--- config.mk ---
export PLATFORM = ihp-sg13g2
export DESIGN_NAME = mem_arbiter_rr_flat
export DESIGN_NICKNAME = d
export VERILOG_FILES = /design/src/rtl/mem_arbiter_rr_pkg.sv /design/src/rtl/mem_arbiter_rr_if.sv /design/src/rtl/mem_arbiter_rr_pick.sv /design/src/rtl/mem_arbiter_rr.sv /design/src/flat_wrapper.sv
export SDC_FILE = /design/constraint.sdc
export NUM_CORES = 1
export LEC_CHECK = 0
export BUFFER_PORTS_ARGS = -buffer_cell sg13g2_buf_2
export CAP_MARGIN = 30
export CORE_AREA = 20 20 450 453
export CTS_BUF_LIST = sg13g2_buf_16
export CTS_CLUSTER_SIZE = 7
export DETAILED_ROUTE_END_ITERATION = 10
export DIE_AREA = 0 0 470 473
export PLACE_DENSITY = 0.38
export SYNTH_ARGS = -nofsm -noshare
export SYNTH_HDL_FRONTEND = slang
export SYNTH_SLANG_ARGS = --single-unit
export TNS_END_PERCENT = 5
--- constraint.sdc ---
create_clock -name clk -period 1 [get_ports clk]
set_clock_uncertainty 0.1 [all_clocks]
set_input_delay 0.15 -clock clk [delete_from_list [all_inputs] [get_ports clk]]
set_output_delay 0.15 -clock clk [all_outputs]
set_load 0.005 [all_outputs]
--- src/rtl/mem_arbiter_rr_pkg.sv ---
// -----------------------------------------------------------------------------
// arb_pkg
// Shared types and defaults for the N-channel line-memory arbiter.
//   arb_state_t : arbiter FSM states (IDLE, ISSUE, SETTLE)
//   arb_op_t    : registered operation of the current grant
//   ARB_ADDR_W / ARB_LINE_W : default address and cacheline widths
//   arb_idx_w() : channel-index width, never below 1 bit
// No ports (package).
// -----------------------------------------------------------------------------
package arb_pkg;

    typedef enum logic [1:0] {
        IDLE,
        ISSUE,
        SETTLE
    } arb_state_t;

    typedef enum logic {
        OP_READ,
        OP_WRITE
    } arb_op_t;

    localparam int ARB_ADDR_W = 32;
    localparam int ARB_LINE_W = 256;

    function automatic int arb_idx_w(input int n);
        return (n > 1) ? $clog2(n) : 1;
    endfunction

endpackage

--- src/rtl/mem_arbiter_rr_if.sv ---
// -----------------------------------------------------------------------------
// mem_arbiter_rr_if
// Bundles the requester-side and adaptor-side buses of mem_arbiter_rr.
//   req_read/req_write [NUM_CH]   per-channel line requests (held until resp)
//   req_address [NUM_CH*ADDR_W]   flattened, channel i at [i*ADDR_W +: ADDR_W]
//   req_wdata   [NUM_CH*LINE_W]   flattened, channel i at [i*LINE_W +: LINE_W]
//   req_rdata   [LINE_W]          read line shared by all channels
//   req_resp    [NUM_CH]          one-hot completion pulse
//   mem_*                         single line port to the cacheline adaptor
//   grant_idx, busy               arbitration status
// Modports: slave = arbiter view, master = environment view.
// -----------------------------------------------------------------------------
interface mem_arbiter_rr_if
    import arb_pkg::*;
#(
    parameter int NUM_CH = 2,
    parameter int ADDR_W = ARB_ADDR_W,
    parameter int LINE_W = ARB_LINE_W
) ();

    localparam int IDX_W = arb_idx_w(NUM_CH);

    logic [NUM_CH-1:0]        req_read;
    logic [NUM_CH-1:0]        req_write;
    logic [NUM_CH*ADDR_W-1:0] req_address;
    logic [NUM_CH*LINE_W-1:0] req_wdata;
    logic [LINE_W-1:0]        req_rdata;
    logic [NUM_CH-1:0]        req_resp;

    logic [ADDR_W-1:0]        mem_address;
    logic [LINE_W-1:0]        mem_wdata;
    logic                     mem_read;
    logic                     mem_write;
    logic [LINE_W-1:0]        mem_rdata;
    logic                     mem_resp;

    logic [IDX_W-1:0]         grant_idx;
    logic                     busy;

    modport slave (
        input  req_read, req_write, req_address, req_wdata, mem_rdata, mem_resp,
        output req_rdata, req_resp, mem_address, mem_wdata, mem_read, mem_write,
               grant_idx, busy
    );

    modport master (
        output req_read, req_write, req_address, req_wdata, mem_rdata, mem_resp,
        input  req_rdata, req_resp, mem_address, mem_wdata, mem_read, mem_write,
               grant_idx, busy
    );

endinterface

--- src/rtl/mem_arbiter_rr_pick.sv ---
// -----------------------------------------------------------------------------
// rr_pick
// Combinational winner selection: first pending channel at or after rr_ptr_i,
// wrapping modulo NUM_CH.
//   pending_i [NUM_CH]  channels with an active request
//   rr_ptr_i  [IDX_W]   search start (tie to 0 for fixed priority)
//   valid_o             any channel pending
//   idx_o     [IDX_W]   winning channel
// -----------------------------------------------------------------------------
module rr_pick #(
    parameter int NUM_CH = 2,
    parameter int IDX_W  = 1
) (
    input  logic [NUM_CH-1:0] pending_i,
    input  logic [IDX_W-1:0]  rr_ptr_i,
    output logic              valid_o,
    output logic [IDX_W-1:0]  idx_o
);

    logic [2*NUM_CH-1:0] dbl;
    logic [2*NUM_CH-1:0] masked;

    always_comb begin
        dbl    = {pending_i, pending_i};
        // Masking off positions below rr_ptr in the doubled vector leaves the
        // upper copy intact, so the wrap-around candidates are found above.
        masked = dbl & ({(2*NUM_CH){1'b1}} << rr_ptr_i);
        valid_o = |pending_i;
        idx_o   = '0;
        // Scan downward so the lowest set position wins.
        for (int j = 2*NUM_CH-1; j >= 0; j--) begin
            if (masked[j]) begin
                idx_o = IDX_W'(j % NUM_CH);
            end
        end
    end

endmodule

--- src/rtl/mem_arbiter_rr.sv ---
// -----------------------------------------------------------------------------
// mem_arbiter_rr
// N-channel line-memory arbiter between cache pmem ports and one cacheline
// adaptor. One outstanding transaction; the winner's address, data and op are
// registered for the whole transaction.
//   clk      : clock
//   reset_n  : synchronous active-low reset
//   arb_if   : mem_arbiter_rr_if.slave (requester and adaptor buses, status)
// Build option: define ARB_FIXED_PRIO_EN for fixed priority (channel 0 highest,
// no rotating pointer); default is round-robin.
// -----------------------------------------------------------------------------
module mem_arbiter_rr
    import arb_pkg::*;
#(
    parameter int NUM_CH = 2,
    parameter int ADDR_W = ARB_ADDR_W,
    parameter int LINE_W = ARB_LINE_W
) (
    input  logic             clk,
    input  logic             reset_n,
    mem_arbiter_rr_if.slave  arb_if
);

    localparam int IDX_W = arb_idx_w(NUM_CH);

    arb_state_t        state_q;
    arb_op_t           op_q;
    logic [IDX_W-1:0]  grant_q;
    logic [ADDR_W-1:0] addr_q;
    logic [LINE_W-1:0] wdata_q;

    logic [NUM_CH-1:0] pending;
    logic              pick_valid;
    logic [IDX_W-1:0]  pick_idx;
    logic [IDX_W-1:0]  pick_ptr;
    logic              resp_hit;
    logic [NUM_CH-1:0] resp_onehot;

    assign pending = arb_if.req_read | arb_if.req_write;

`ifdef ARB_FIXED_PRIO_EN
    assign pick_ptr = '0;
`else
    logic [IDX_W-1:0] rr_ptr_q;
    logic [IDX_W-1:0] rr_ptr_d;

    assign rr_ptr_d = (grant_q == IDX_W'(NUM_CH - 1)) ? '0 : grant_q + 1'b1;
    assign pick_ptr = rr_ptr_q;
`endif

    rr_pick #(
        .NUM_CH (NUM_CH),
        .IDX_W  (IDX_W)
    ) u_pick (
        .pending_i (pending),
        .rr_ptr_i  (pick_ptr),
        .valid_o   (pick_valid),
        .idx_o     (pick_idx)
    );

    // Completion is combinational so the requester sees it in the mem_resp cycle.
    assign resp_hit = (state_q == ISSUE) && arb_if.mem_resp;

    always_comb begin
        resp_onehot           = '0;
        resp_onehot[grant_q]  = resp_hit;
    end

    assign arb_if.req_resp    = resp_onehot;
    assign arb_if.req_rdata   = arb_if.mem_rdata;
    assign arb_if.mem_address = addr_q;
    assign arb_if.mem_wdata   = wdata_q;
    assign arb_if.mem_read    = (state_q == ISSUE) && (op_q == OP_READ);
    assign arb_if.mem_write   = (state_q == ISSUE) && (op_q == OP_WRITE);
    assign arb_if.grant_idx   = grant_q;
    assign arb_if.busy        = (state_q != IDLE);

    always_ff @(posedge clk) begin
        if (!reset_n) begin
            state_q <= IDLE;
            op_q    <= OP_READ;
            grant_q <= '0;
            addr_q  <= '0;
            wdata_q <= '0;
`ifndef ARB_FIXED_PRIO_EN
            rr_ptr_q <= '0;
`endif
        end else begin
            case (state_q)
                IDLE: begin
                    if (pick_valid) begin
                        grant_q <= pick_idx;
                        addr_q  <= arb_if.req_address[int'(pick_idx)*ADDR_W +: ADDR_W];
                        wdata_q <= arb_if.req_wdata[int'(pick_idx)*LINE_W +: LINE_W];
                        // A channel asserting both read and write is a write.
                        op_q    <= arb_if.req_write[pick_idx] ? OP_WRITE : OP_READ;
                        state_q <= ISSUE;
                    end
                end
                ISSUE: begin
                    if (arb_if.mem_resp) begin
                        state_q <= SETTLE;
                    end
                end
                SETTLE: begin
`ifndef ARB_FIXED_PRIO_EN
                    rr_ptr_q <= rr_ptr_d;
`endif
                    state_q  <= IDLE;
                end
                default: state_q <= IDLE;
            endcase
        end
    end

endmodule
--- src/flat_wrapper.sv ---
// flat-port wrapper written by rule: the top's interface ports become plain ports
module mem_arbiter_rr_flat import arb_pkg::*;
#(
    parameter int NUM_CH = 2,
    parameter int ADDR_W = ARB_ADDR_W,
    parameter int LINE_W = ARB_LINE_W
)
  (clk, reset_n, arb_if_req_read, arb_if_req_write, arb_if_req_address, arb_if_req_wdata, arb_if_mem_rdata, arb_if_mem_resp, arb_if_req_rdata, arb_if_req_resp, arb_if_mem_address, arb_if_mem_wdata, arb_if_mem_read, arb_if_mem_write, arb_if_grant_idx, arb_if_busy);
  mem_arbiter_rr_if #(.NUM_CH(NUM_CH), .ADDR_W(ADDR_W), .LINE_W(LINE_W)) arb_if_i ();
  input  logic clk;
  input  logic reset_n;
  input wire logic [$bits(arb_if_i.req_read)-1:0] arb_if_req_read;
  input wire logic [$bits(arb_if_i.req_write)-1:0] arb_if_req_write;
  input wire logic [$bits(arb_if_i.req_address)-1:0] arb_if_req_address;
  input wire logic [$bits(arb_if_i.req_wdata)-1:0] arb_if_req_wdata;
  input wire logic [$bits(arb_if_i.mem_rdata)-1:0] arb_if_mem_rdata;
  input wire logic [$bits(arb_if_i.mem_resp)-1:0] arb_if_mem_resp;
  output wire logic [$bits(arb_if_i.req_rdata)-1:0] arb_if_req_rdata;
  output wire logic [$bits(arb_if_i.req_resp)-1:0] arb_if_req_resp;
  output wire logic [$bits(arb_if_i.mem_address)-1:0] arb_if_mem_address;
  output wire logic [$bits(arb_if_i.mem_wdata)-1:0] arb_if_mem_wdata;
  output wire logic [$bits(arb_if_i.mem_read)-1:0] arb_if_mem_read;
  output wire logic [$bits(arb_if_i.mem_write)-1:0] arb_if_mem_write;
  output wire logic [$bits(arb_if_i.grant_idx)-1:0] arb_if_grant_idx;
  output wire logic [$bits(arb_if_i.busy)-1:0] arb_if_busy;
  assign arb_if_i.req_read = arb_if_req_read;
  assign arb_if_i.req_write = arb_if_req_write;
  assign arb_if_i.req_address = arb_if_req_address;
  assign arb_if_i.req_wdata = arb_if_req_wdata;
  assign arb_if_i.mem_rdata = arb_if_mem_rdata;
  assign arb_if_i.mem_resp = arb_if_mem_resp;
  assign arb_if_req_rdata = arb_if_i.req_rdata;
  assign arb_if_req_resp = arb_if_i.req_resp;
  assign arb_if_mem_address = arb_if_i.mem_address;
  assign arb_if_mem_wdata = arb_if_i.mem_wdata;
  assign arb_if_mem_read = arb_if_i.mem_read;
  assign arb_if_mem_write = arb_if_i.mem_write;
  assign arb_if_grant_idx = arb_if_i.grant_idx;
  assign arb_if_busy = arb_if_i.busy;
  mem_arbiter_rr #(.NUM_CH(NUM_CH), .ADDR_W(ADDR_W), .LINE_W(LINE_W)) u_core (.clk(clk), .reset_n(reset_n), .arb_if(arb_if_i));
endmodule
==> After elaboration in Yosys (flattened, before gate mapping) <==
Cells that the tools add are included.
{ "word_totals": {"register_bits": 293, "latch_bits": 0, "ramBits": 0, "rom_bits": 0, "input_bits": 839, "output_inout_bits": 550, "mem_count": 0} }
{ "classes": {"add_sub_neg": 1, "mul": 0, "n_div": 0, "order_cmp": 3, "n_eq_ne": 4, "shift": 3, "muxes": 13, "bitwise_logic": 4, "reduce_logical": 9} }
{ "op_table": {"columns": ["operator", "n"], "rows": [
  ["$shiftx 512x10->256", 1],
  ["$shiftx 64x7->32", 1],
  ["$mux 1", 9],
  ["$and 4x4->4", 1],
  ["$logic_and 1x1->1", 4],
  ["$lt 1x2->1 const B", 2],
  ["$mux 2", 2],
  ["$pmux 2 s2", 1],
  ["$reduce_and 2->1", 2],
  ["$shl 4x1->4 const A", 1],
  ["$and 2x2->2", 1],
  ["$eq 2x1->1 const B", 1],
  ["$eq 2x2->1 const B", 1],
  ["$logic_not 2->1", 1],
  ["$ne 2x1->1 const B", 1],
  ["$ne 2x2->1 const B", 1],
  ["$or 2x2->2", 1],
  ["$reduce_bool 2->1", 1],
  ["$reduce_or 2->1", 1],
  ["$add 1x1->1 const B", 1],
  ["$demux 1 s1", 1],
  ["$ge 1x1->1 const B", 1],
  ["$not 1->1", 1]
]} }

==> Depth between registers and ports, before layout <==
Gate-level depths: netlist of run 1.
{ "depth": {"ltp_word": 9, "depth_mapped": 7} }

==> Cells and area by module <==
From an unflattened synthesis of run 1, not the netlist that was laid out.
{ "unflattened": {"hier_cells": 1899, "hier_area_um2": 32606.6} }
{ "modules_own_cells": {"columns": ["mod", "instances", "cells_each", "area_per_inst_um2"], "rows": [
  ["mem_arbiter_rr", 1, 1896, 32579.4],
  ["rr_pick", 1, 3, 27.2]
]} }

==> Worst setup path after synthesis of run 1 <==
Ideal clock, no wire load.
{ "synth_timing": {"path_kind": "register to register", "start": "register u_core.state_q[1]", "end": "register u_core.addr_q[16] (netlist: u_core.arb_if.mem_address[16])", "setup_ns": 0.123, "arrival_time_ns": 0.844, "required_time_ns": 0.777, "path_slack_ns": -0.066, "stages_incl_launch_ff": 8, "synth_period_minus_slack_ns": 1.066, "path_cell_list": "dfrbpq_1 or2_1 a21o_2 buf_16 buf_16 buf_16 a21oi_2 a21oi_2"} }
{ "synth_via": {"elab_chain_cells": 2} }
{ "synth_lines": {"columns": ["item", "line_no", "text"], "rows": [
  ["start, declared", "mem_arbiter_rr.sv:26", "arb_state_t state_q;"],
  ["start signal, assigned", "mem_arbiter_rr.sv:80", "state_q <= IDLE;"],
  ["start signal, assigned", "mem_arbiter_rr.sv:97", "state_q <= ISSUE;"],
  ["start signal, assigned", "mem_arbiter_rr.sv:102", "state_q <= SETTLE;"],
  ["$logic_not 2->1", "mem_arbiter_rr.sv:89", "case (state_q)"],
  ["$reduce_and 2->1 (no source line)", null, null],
  ["end signal, assigned", "mem_arbiter_rr.sv:93", "addr_q <= arb_if.req_address[int'(pick_idx)*ADDR_W +: ADDR_W];"],
  ["end, declared", "mem_arbiter_rr.sv:29", "logic [ADDR_W-1:0] addr_q;"]
]} }
No other way between the ends.
A chain may end at the register's enable or synchronous reset.

==> Worst setup path in the final report of run 1 <==
{ "layout_timing": {"start": "register u_core.state_q[0]", "end": "register u_core.wdata_q[197] (netlist: u_core.arb_if.mem_wdata[197])"} }
{ "layout_via": {"elab_chain_cells": 2} }
{ "layout_lines": {"columns": ["item", "line_no", "text"], "rows": [
  ["$logic_not 2->1", "mem_arbiter_rr.sv:89", null],
  ["$reduce_and 2->1 (no source line)", null, null],
  ["end signal, assigned", "mem_arbiter_rr.sv:94", "wdata_q <= arb_if.req_wdata[int'(pick_idx)*LINE_W +: LINE_W];"],
  ["end, declared", "mem_arbiter_rr.sv:30", "logic [LINE_W-1:0] wdata_q;"]
]} }
No other way between the ends.

==> out/qor.yml, run 1 <==
placed_design:
  pre_cts_ws_ns: -0.5500
  dpl.hpwl_mm: 118.7
  routabilityCongestion: 0.6323
  portBuffers: 876
synth:
  synth_comb_area_leader: "compound AO/OA/AOI/OAI gates"
  ys_seq_elements: 293
  ys_types: 23
  ys_seq_area_share_pct: 44.63
  synth_xor_area_share_pct: 0
  syn_area_um2: 32160
  synth_top_area_share_pct: 44.63
  syn_avg_cell_area_um2: 16.99
  synth-simple-area-share_pct: 6.996
  ys_warn_count: 1
  synth_area_leaders: "dfrbpq_1, a21oi_2, o21ai_1, nand2_1, buf_1"
  synth.area.mux_share_pct: 0.05642
  synth_compound_area_share_pct: 31.62
  synth_cells: 1893
  yosysTopAreaCell: "dfrbpq_1"
global_routing:
  grt_max_degree: 9
  grt.total_usage_pct: 8.038
  overflow: 0
  antenna_found_initial: 0
  grt_pass1_wl_mm: 192.9
  grt_pass1_vias: 21310
layout:
  antennaDiodeCount: 0
  nets: 4456
  area_growth_pct: 73.65
  drive_gt1_share_pct: 46.36
critical_path:
  path_class: "flop to flop"
  startpoint_type: "flop"
  setup.worst_path.start: "u_core.state_q[0]"
  path_max_fanout: 8
  crit_required_ns: 1.07
  r2r_start: "u_core.state_q[0]"
  endpoint_kind: "flop"
  crit_arrival_ns: 1.36
drt:
  antenna_left: 0
  route.detailed.drc: 0
  routed.top_layer: "Metal5"
  drt_wl_total_mm: 143.7
  wl_metal3_mm: 71.71
  wl_metal4_mm: 2.938
  drt_pass1_iterations: 5
  metal2Wirelength_mm: 68.67
  drt_iter0_drc: 719
  vias: 19160
  vias_per_cell: 5.291
  wl_per_cell_um: 39.67
clocking:
  cts_made_buffers: 51
  insertion_delay_ns: 0.30
  cts_max_level: 3
  cts-root-buf: "buf_16"
  cts_buffer_depth: 3
  clkTransAtPathRegs_ns: 0.02
  cts.sinks: 293
  tritoncts: "built"
pwr:
  power_leakage_nw: 8546
  powerDensity_nw_per_um2: 723.7
  total_power_mw: 40.41
  peakVddDrop_mv: 15.10
sta:
  hold_violations: 0
  hold_slack_ns: 0.1420
  report.final.slew_viol_count: 0
  setup_viol: 296
  drv_fanout: 0
  tightest_slew_ns: 0.2072
  max_freq_ghz: 0.7757
  layout_setup_ws_ns: -0.2892
  period_needed_ns: 1.289
  period_share_pct: 128.9
  maxSlewHeadroom_pct: 91.74
  rsz0062_at_grt: "true"
run:
  max_cap_violations: 0
floorplan:
  die_h_um: 473
  io_pins: 1389
  initial_core_util_pct: 17.53
  die_x_um: 470
  tap_cells: 0
  dieArea_um2: 222300
  core_area_um2: 183500
  placementRows: 113
worst_hold_path:
  min-delay-start: "reset_n"
  hold_path.class: "input pin to flop"
run_status:
  status: "complete, but fails checks"
  violations: "negative setup slack"
==> cell usage in the layout, fill, tap and decap left out, types with 2 or more instances in the layout <==
master         Yosys  final
buf_1            277     75
nand2_2            0      4
buf_4             29     42
buf_16            29     87
nor2_2             1      2
a21oi_2          411    449
buf_2             24    908
nand2_1          290    286
dfrbpq_1         293    279
tiehi              1    293
and2_1             7      6
o21ai_1          291    291
or2_2              1      2
nor2b_2            0      2
dlygate4sd3_1      0    577
dfrbpq_2           0     14
a21oi_1          168    130
nand2b_1           2      2
a21o_2             1      2
buf_8             59    165
==> cell usage after synthesis, drive strengths merged <==
cell / number
a21oi: 579
buf: 418
dfrbpq: 293
o21ai: 291
nand2: 290
and2: 7
nor2: 3
a21o: 2
nand2b: 2
nor2b: 2
or2: 2
a22oi: 1
inv: 1
mux2: 1
tiehi: 1
==> critical path: stages, from the launching register on <==
cell and delay [ns]:
dfrbpq_1 0.17, or2_2 0.17, a21o_2 0.20, buf_8 0.13, buf_8 0.10, buf_2 0.11
a21oi_2 0.09, a21oi_1 0.09
==> power by group <==
part / switching [mW] / internal [mW]
Combinational: 4.46 / 5.25
Clock: 4.30 / 8.28
Sequential: 0.521 / 17.6
Total: 9.28 / 31.1
==> through the flow <==
stage / setup TNS (ns) / instance area (µm²) / util, % / cells
finish: -61.77 / 55840 / 30.43 / 3622
global route: -92.02 / 55840 / 30.43 / 3622
CTS: -71.45 / 54800 / 29.87 / 3611
detailed placement: -108.63 / 42150 / 22.97 / 2968
global placement: -101.99 / 42110 / 22.95 / 2962
floorplan: -13.28 / 34280 / - / 2185
==> worst paths after layout <==
path / endpoint / slack [ns] / cells past startpoint
worst max register to register: u_core.arb_if.mem_wdata[197] / -0.29 / 7
worst min-delay path: u_core.arb_if.mem_address[14] / 0.14 / 5
worst min register to register: u_core.arb_if.mem_wdata[249] / 0.23 / 2
worst max-delay path: u_core.arb_if.mem_wdata[197] / -0.29 / 7
==> layout make-up <==
cell class | count | area (µm²)
Clock buffer | 57 | 2586
Clock inverter | 1 | 5.443
Fill cell | 12140 | 127700
Inverter | 1 | 7.258
Multi-Input combinational cell | 1180 | 12670
Sequential cell | 293 | 14380
Tie cell | 293 | 2126
Timing Repair Buffer | 1797 | 24070
==> per-layer routing <==
layer,GRT usage (%),vias up
Metal2,17.31,9154
Metal3,14.61,330
Metal4,0.4052,22
Metal5,0.05602,-
Metal1,-,9657
==> repair_timing <==
action	in CTS	in global routing
pin swaps	10	32
setup buffers	8	12
setup endpoints to repair	303	325
hold buffers	577	0
hold endpoints to repair	290	0
cloned	0	0
resized for setup	75	129
==> logic make-up after synthesis <==
| kind of cell | Yosys count |
|---|---|
| AO/OA/AOI/OAI | 873 |
| buffers and inverters | 419 |
| flip-flops | 293 |
| multiplexers | 1 |
| other | 1 |
| AND/OR/NAND/NOR | 306 |
==> registers in the layout, indices dropped and copies added (netlist names) <==
signal,count
u_core.arb_if.grant_idx,1
u_core.arb_if.mem_wdata,256
u_core.arb_if.mem_address,32
u_core.pick_ptr,1
u_core.op_q,1
u_core.state_q,2
No activity file was read; power rests on OpenSTA's default activity.
==> inputs of run 2 (changes only) <==
==> constraint.sdc (replaced) <==
create_clock -name clk -period 1.16 [get_ports clk]
set_clock_uncertainty 0.1 [all_clocks]
set_input_delay 0.174 -clock clk [delete_from_list [all_inputs] [get_ports clk]]
set_output_delay 0.174 -clock clk [all_outputs]
set_load 0.005 [all_outputs]
==> run 2 against run 1 <==
The run still ends with negative setup slack unresolved. Die area unchanged. Worst setup slack improved by 0.17 ns. Critical path depth down 2. Wire length is 4.0% higher. Worst hold slack got worse by 0.052 ns. Largest cell class unchanged. Final area is 0.46% higher.
==> out/qor.yml, run 2 (same netlist as run 1, synthesis figures left out) <==
layout:
  final_area_um2: 56100  # was 55840 µm²
  area_growth_pct: 74.45  # was 73.65%
  layout_common_cells: "buf_2, dlygate4sd3_1, a21oi_2"  # unchanged
  nets: 4466  # was 4456
  final_cells: 3632  # was 3622
  antennaDiodeCount: 0  # unchanged
  largest_register_ffs: 256  # unchanged
  final_common_cell: "buf_2"  # unchanged
  drive_gt1_share_pct: 47.30  # was 46.36%
sta:
  max_freq_ghz: 0.7810
  hold_violations: 0  # unchanged
  report.final.slew_viol_count: 0  # unchanged
  layout_setup_ws_ns: -0.1204  # was -0.2892 ns
  tightest_slew_ns: 0.2256  # was 0.2072 ns
  rsz0062_at_grt: "true"  # unchanged
  setup_tns_ns: -11.44  # was -61.77 ns
  period_share_pct: 110.4
  drv_fanout: 0  # unchanged
  period_needed_ns: 1.280
  setup_viol: 210  # was 296
  maxSlewHeadroom_pct: 91.00  # was 91.74%
clocking:
  tritoncts: "built"  # unchanged
  clkTransAtPathRegs_ns: 0.03  # was 0.02 ns
  cts-root-buf: "buf_16"  # unchanged
  insertion_delay_ns: 0.30  # about the same
  cts_buffer_depth: 3  # unchanged
  cts_made_buffers: 51  # unchanged
  cts.sinks: 293  # unchanged
  cts_max_level: 3  # unchanged
critical_path:
  rrSetupSlack_ns: -0.11  # was -0.29 ns
  slowest_stage: "dfrbpq_1"  # was a21o_2
  timing.rr.end: "u_core.arb_if.mem_wdata[10]"  # was u_core.arb_if.mem_wdata[197]
  path_max_fanout: 3  # was 8
  path_class: "flop to primary output"  # was flop to flop
  endpoint_kind: "primary output"  # was flop
  worst_path_most_repeated_cell: "nor2b_2"  # was buf_8
  crit_path_cell_trace: "buf_2 -> nor2b_2 -> and2_2 -> nor2b_2 -> buf_8"  # was or2_2 -> a21o_2 -> buf_8 -> buf_8 -> buf_2 -> a21oi_2 -> a21oi_1
  crit_arrival_ns: 1.01  # was 1.36 ns
  crit_required_ns: 0.89  # was 1.07 ns
  crit_path_max_incr_delay_ns: 0.18  # was 0.20 ns
  reg2reg_depth: 9  # was 7
  r2r_start: "u_core.state_q[0]"  # unchanged
  startpoint_type: "flop"  # unchanged
  setup.worst_path.start: "u_core.state_q[0]"  # unchanged
  critPathCapture: "arb_if_req_resp[0]"  # was u_core.arb_if.mem_wdata[197]
global_routing:
  antenna_found_initial: 0  # unchanged
  grt.total_usage_pct: 8.367  # was 8.038%
  grt_max_degree: 9  # unchanged
  grt_pass1_vias: 21520  # was 21310
  grt_pass1_wl_mm: 199.1  # was 192.9 mm
  overflow: 0  # unchanged
placed_design:
  place_inst: 2979  # was 2968
  dpl.hpwl_mm: 123.6  # was 118.7 mm
  place_area_um2: 42160  # was 42150 µm²
  portBuffers: 876  # unchanged
  pre_cts_ws_ns: -0.9730  # was -0.5500 ns
  routabilityCongestion: 0.6403  # was 0.6323
drt:
  drt_pass1_iterations: 4  # was 5
  wl_metal3_mm: 77.15  # was 71.71 mm
  routed.top_layer: "Metal5"  # unchanged
  vias: 19430  # was 19160
  wl_metal4_mm: 2.794  # was 2.938 mm
  drt_wl_total_mm: 149.4  # was 143.7 mm
  drt_iter0_drc: 747  # was 719
  wl_per_cell_um: 41.12  # was 39.67 µm
  antenna_left: 0  # unchanged
  vias_per_cell: 5.348  # was 5.291
  metal2Wirelength_mm: 69.02  # was 68.67 mm
  route.detailed.drc: 0  # unchanged
run:
  max_cap_violations: 0  # unchanged
worst_hold_path:
  hold_depth: 4  # was 5
  min-delay-start: "arb_if_mem_resp"  # was reset_n
  hold_path.class: "input pin to flop"  # unchanged
floorplan:
  tap_cells: 0  # unchanged
  die_x_um: 470  # unchanged
  dieArea_um2: 222300  # unchanged
  die_h_um: 473  # unchanged
  core_area_um2: 183500  # unchanged
  initial_core_util_pct: 17.53  # unchanged
  placementRows: 113  # unchanged
  io_pins: 1389  # unchanged
pwr:
  seq_power_share_pct: 44.5  # was 44.8%
  powerDensity_nw_per_um2: 624.8  # was 723.7 nW/µm²
  p_switching_mw: 8.179  # was 9.276 mW
  total_power_mw: 35.05  # was 40.41 mW
  peakVddDrop_mv: 12.73  # was 15.10 mV
  internal_power_mw: 26.86  # was 31.13 mW
  pwr-share-comb_pct: 24.3  # was 24.0%
  p_sw_share_pct: 23.33  # was 22.95%
  power_leakage_nw: 8531  # was 8546 nW
  clock_power_share_pct: 31.2  # was 31.1%
run_status:
  violations: "negative setup slack"  # unchanged
  status: "complete, but fails checks"  # unchanged
run 2: cell count changes in the layout (fill, tap and decap cells not counted), sizes merged:
cell | before | now
buf | 1277 | 1286
dlygate4sd3 | 577 | 578
run 2: how the worst min path moves through the flow:
stage,endpoint
after floorplan,u_core.arb_if.mem_address[31]
after global placement,u_core.arb_if.mem_wdata[240]
after global routing,u_core.state_q[1]
after CTS,u_core.state_q[1]
after detailed placement,u_core.arb_if.mem_wdata[234]
final,u_core.state_q[1]
run 2: layer usage:
layer / vias to the layer above / GRT usage, %
Metal3: 322 / 15.67
Metal1: 9697 / -
Metal5: - / 0.07722
Metal4: 18 / 0.3733
Metal2: 9388 / 17.47
run 2: through the flow:
stage	utilization [%]	hold WS, ns
floorplan	-	0.1752
CTS	29.98	0.01390
global route	30.57	0.01385
global placement	22.96	0.2162
detailed placement	22.98	0.2172
finish	30.57	0.08980
run 2: what timing repair did:
action                                 4_1_cts  5_1_grt
resized for setup                           89      133
pin swaps                                   68       88
setup buffers                               10        9
hold buffers                               578        0
endpoints found under the hold margin      290        0
setup endpoints to repair                  297      295
run 2: cell type report:
type / instances / area (µm²)
Timing Repair Buffer: 1807 / 24120
Inverter: 1 / 7.258
Clock inverter: 1 / 5.443
Multi-Input combinational cell: 1180 / 12900
Clock buffer: 57 / 2586
Fill cell: 12130 / 127400
Sequential cell: 293 / 14360
Tie cell: 293 / 2126
run 2: critical path, delay by kind of cell, from the launching register on:
| kind | cells | cell delay (ns) |
|---|---|---|
| simple gates | 3 | 0.36 |
| buf+inv | 2 | 0.16 |
| flops | 1 | 0.18 |
run 2: power groups by stage:
| stage | combinational (mW) | clock [mW] | sequential (mW) |
|---|---|---|---|
| 2_1_floorplan | 3.52 | 0 | 15.6 |
| 3_3_place_gp | 6.60 | 0 | 15.7 |
| 3_5_place_dp | 6.56 | 0 | 15.7 |
| 4_1_cts | 8.17 | 11.1 | 15.6 |
| 5_1_grt | 9.17 | 11.5 | 15.7 |
| 6_report | 8.52 | 10.9 | 15.6 |
==> inputs of run 3 (changes only) <==
==> constraint.sdc (replaced) <==
create_clock -name clk -period 1.1 [get_ports clk]
set_clock_uncertainty 0.1 [all_clocks]
set_input_delay 0.165 -clock clk [delete_from_list [all_inputs] [get_ports clk]]
set_output_delay 0.165 -clock clk [all_outputs]
set_load 0.005 [all_outputs]
==> run 3 against run 2 <==
Global-route usage is 0.052 points higher. Clock-buffer cell count stayed put. Worst hold slack better by 0.0099 ns. Highest routed layer unchanged. Critical path depth is 4 higher. The run still ends with negative setup slack unresolved. Register-to-register slack worse by 0.16 ns. Sequential power is 6% higher.
==> out/qor.yml, run 3 (same netlist as run 1, synthesis figures left out) <==
run_status:
  status: "complete, but fails checks"  # unchanged
  violations: "negative setup slack"  # unchanged
clocking:
  cts_max_level: 3  # unchanged
  cts_made_buffers: 51  # unchanged
  insertion_delay_ns: 0.30  # about the same
  tritoncts: "built"  # unchanged
  cts-root-buf: "buf_16"  # unchanged
  clkTransAtPathRegs_ns: 0.03  # about the same
  cts_buffer_depth: 3  # unchanged
  cts.sinks: 293  # unchanged
critical_path:
  startpoint_type: "flop"  # unchanged
  path_max_fanout: 8  # was 3
  r2r_start: "u_core.state_q[1]"  # was u_core.state_q[0]
  rrSetupSlack_ns: -0.27  # was -0.11 ns
  path_class: "flop to flop"  # was flop to primary output
  reg2reg_depth: 9  # unchanged
  endpoint_kind: "flop"  # was primary output
  timing.rr.end: "u_core.arb_if.mem_address[10]"  # was u_core.arb_if.mem_wdata[10]
  crit_required_ns: 1.18  # was 0.89 ns
  crit_arrival_ns: 1.44  # was 1.01 ns
sta:
  drv_fanout: 0  # unchanged
  max_freq_ghz: 0.7321
  period_needed_ns: 1.366
  setup_viol: 293  # was 210
  layout_setup_ws_ns: -0.2659  # was -0.1204 ns
  hold_violations: 0  # unchanged
  setup_tns_ns: -44.76  # was -11.44 ns
  period_share_pct: 124.2
  report.final.slew_viol_count: 0  # unchanged
  tightest_slew_ns: 0.2198  # was 0.2256 ns
  maxSlewHeadroom_pct: 91.23  # was 91.00%
  rsz0062_at_grt: "true"  # unchanged
worst_hold_path:
  hold_path.class: "input pin to flop"  # unchanged
  hold_path_end: "u_core.arb_if.mem_wdata[213]"  # was u_core.state_q[1]
  hold_depth: 4  # unchanged
  min-delay-start: "reset_n"  # was arb_if_mem_resp
pwr:
  seq_power_share_pct: 44.9  # was 44.5%
  internal_power_mw: 28.11  # was 26.86 mW
  pwr-share-comb_pct: 23.7  # was 24.3%
  power_leakage_nw: 8560  # was 8531 nW
  peakVddDrop_mv: 12.68  # was 12.73 mV
  powerDensity_nw_per_um2: 662.2  # was 624.8 nW/µm²
  p_sw_share_pct: 23.41  # was 23.33%
  p_switching_mw: 8.594  # was 8.179 mW
  total_power_mw: 36.72  # was 35.05 mW
  clock_power_share_pct: 31.4  # was 31.2%
layout:
  layout_common_cells: "buf_2, dlygate4sd3_1, a21oi_2"  # unchanged
  nets: 4455  # was 4466
  antennaDiodeCount: 0  # unchanged
  final_common_cell: "buf_2"  # unchanged
  area_growth_pct: 72.42  # was 74.45%
  drive_gt1_share_pct: 46.37  # was 47.30%
  largest_register_ffs: 256  # unchanged
  final_cells: 3621  # was 3632
global_routing:
  grt.total_usage_pct: 8.419  # was 8.367%
  grt_pass1_wl_mm: 200.8  # was 199.1 mm
  grt_max_degree: 9  # unchanged
  antenna_found_initial: 1  # was 0
  overflow: 0  # unchanged
  grt_pass1_vias: 21840  # was 21520
floorplan:
  placementRows: 113  # unchanged
  tap_cells: 0  # unchanged
  die_x_um: 470  # unchanged
  dieArea_um2: 222300  # unchanged
  initial_core_util_pct: 17.53  # unchanged
  io_pins: 1389  # unchanged
  core_area_um2: 183500  # unchanged
  die_h_um: 473  # unchanged
drt:
  vias_per_cell: 5.333  # was 5.348
  drt_wl_total_mm: 149.5  # was 149.4 mm
  antenna_left: 0  # unchanged
  route.detailed.drc: 0  # unchanged
  drt_pass1_iterations: 5  # was 4
  drt_iter0_drc: 658  # was 747
  vias: 19310  # was 19430
  wl_per_cell_um: 41.27  # was 41.12 µm
placed_design:
  portBuffers: 876  # unchanged
  pre_cts_ws_ns: -0.4219  # was -0.9730 ns
  place_inst: 2976  # was 2979
  dpl.hpwl_mm: 124.2  # was 123.6 mm
  routabilityCongestion: 0.6344  # was 0.6403
run:
  max_cap_violations: 0  # unchanged
## run 3: changes by cell type in the layout (fill, tap and decap cells not counted), moves of 10 or more
cell and delta:
nand2_2 -12, a21oi_2 -11, buf_1 +10, nand2_1 +12, buf_8 -11, a21oi_1 +11
## run 3: layer usage
layer	global-route usage [%]	wire length, µm	vias to the layer above
Metal4	0.2852	2286	24
Metal3	15.83	77070	307
Metal5	0.1105	567	-
Metal1	-	-	9659
Metal2	17.55	69530	9321
## run 3: cell type report
type / count / area (µm²)
Multi-Input combinational cell: 1180 / 12810
Clock inverter: 1 / 5.443
Timing Repair Buffer: 1796 / 23560
Sequential cell: 293 / 14360
Clock buffer: 57 / 2586
Inverter: 1 / 7.258
Tie cell: 293 / 2126
Fill cell: 12130 / 128100
## run 3: power groups by stage
stage               logic, mW  clock network [mW]  registers (mW)
finish                   8.70                11.5            16.5
global route             9.39                12.2            16.6
CTS                      8.55                11.7            16.5
detailed placement       6.83                   0            16.6
global placement         6.90                   0            16.6
floorplan                3.71                   0            16.5
## run 3: stage by stage
step / hold WS (ns) / area [µm²] / util [%]
after floorplan: 0.1662 / 34280 / -
after global placement: 0.2198 / 41980 / 22.88
after detailed placement: 0.2209 / 42010 / 22.90
after CTS: 0.03063 / 54890 / 29.91
after global routing: 0.02851 / 55450 / 30.22
final: 0.09968 / 55450 / 30.22
## run 3: worst max-delay path by stage
stage | endpoint | cells after the start | slack [ns] | startpoint
6_report | u_core.arb_if.mem_address[10] | 9 | -0.27 | u_core.state_q[1]
5_1_grt | arb_if_req_resp[0] | 5 | -0.37 | u_core.state_q[0]
4_1_cts | arb_if_req_resp[0] | 5 | -0.31 | u_core.state_q[0]
3_5_place_dp | u_core.arb_if.mem_address[2] | 8 | -0.42 | arb_if_req_write[1]
3_3_place_gp | u_core.arb_if.mem_address[2] | 8 | -0.44 | arb_if_req_write[1]
2_1_floorplan | u_core.arb_if.mem_address[16] | 7 | 0.03 | u_core.state_q[1]
## run 3: worst max-delay path: stages, from the launching register on
cell,delay [ns]
dfrbpq_1,0.17
or2_2,0.16
buf_1,0.08
a21o_2,0.19
buf_16,0.12
buf_4,0.08
buf_8,0.09
buf_8,0.09
a21oi_1,0.08
a21oi_1,0.08
## run 3: repair_timing
action                                 in CTS  in global routing
endpoints found under the hold margin     290                  0
hold buffers                              577                  0
resized for setup                         107                 61
setup buffers                               3                  8
setup endpoints to repair                 295                297
pin swaps                                  79                 73
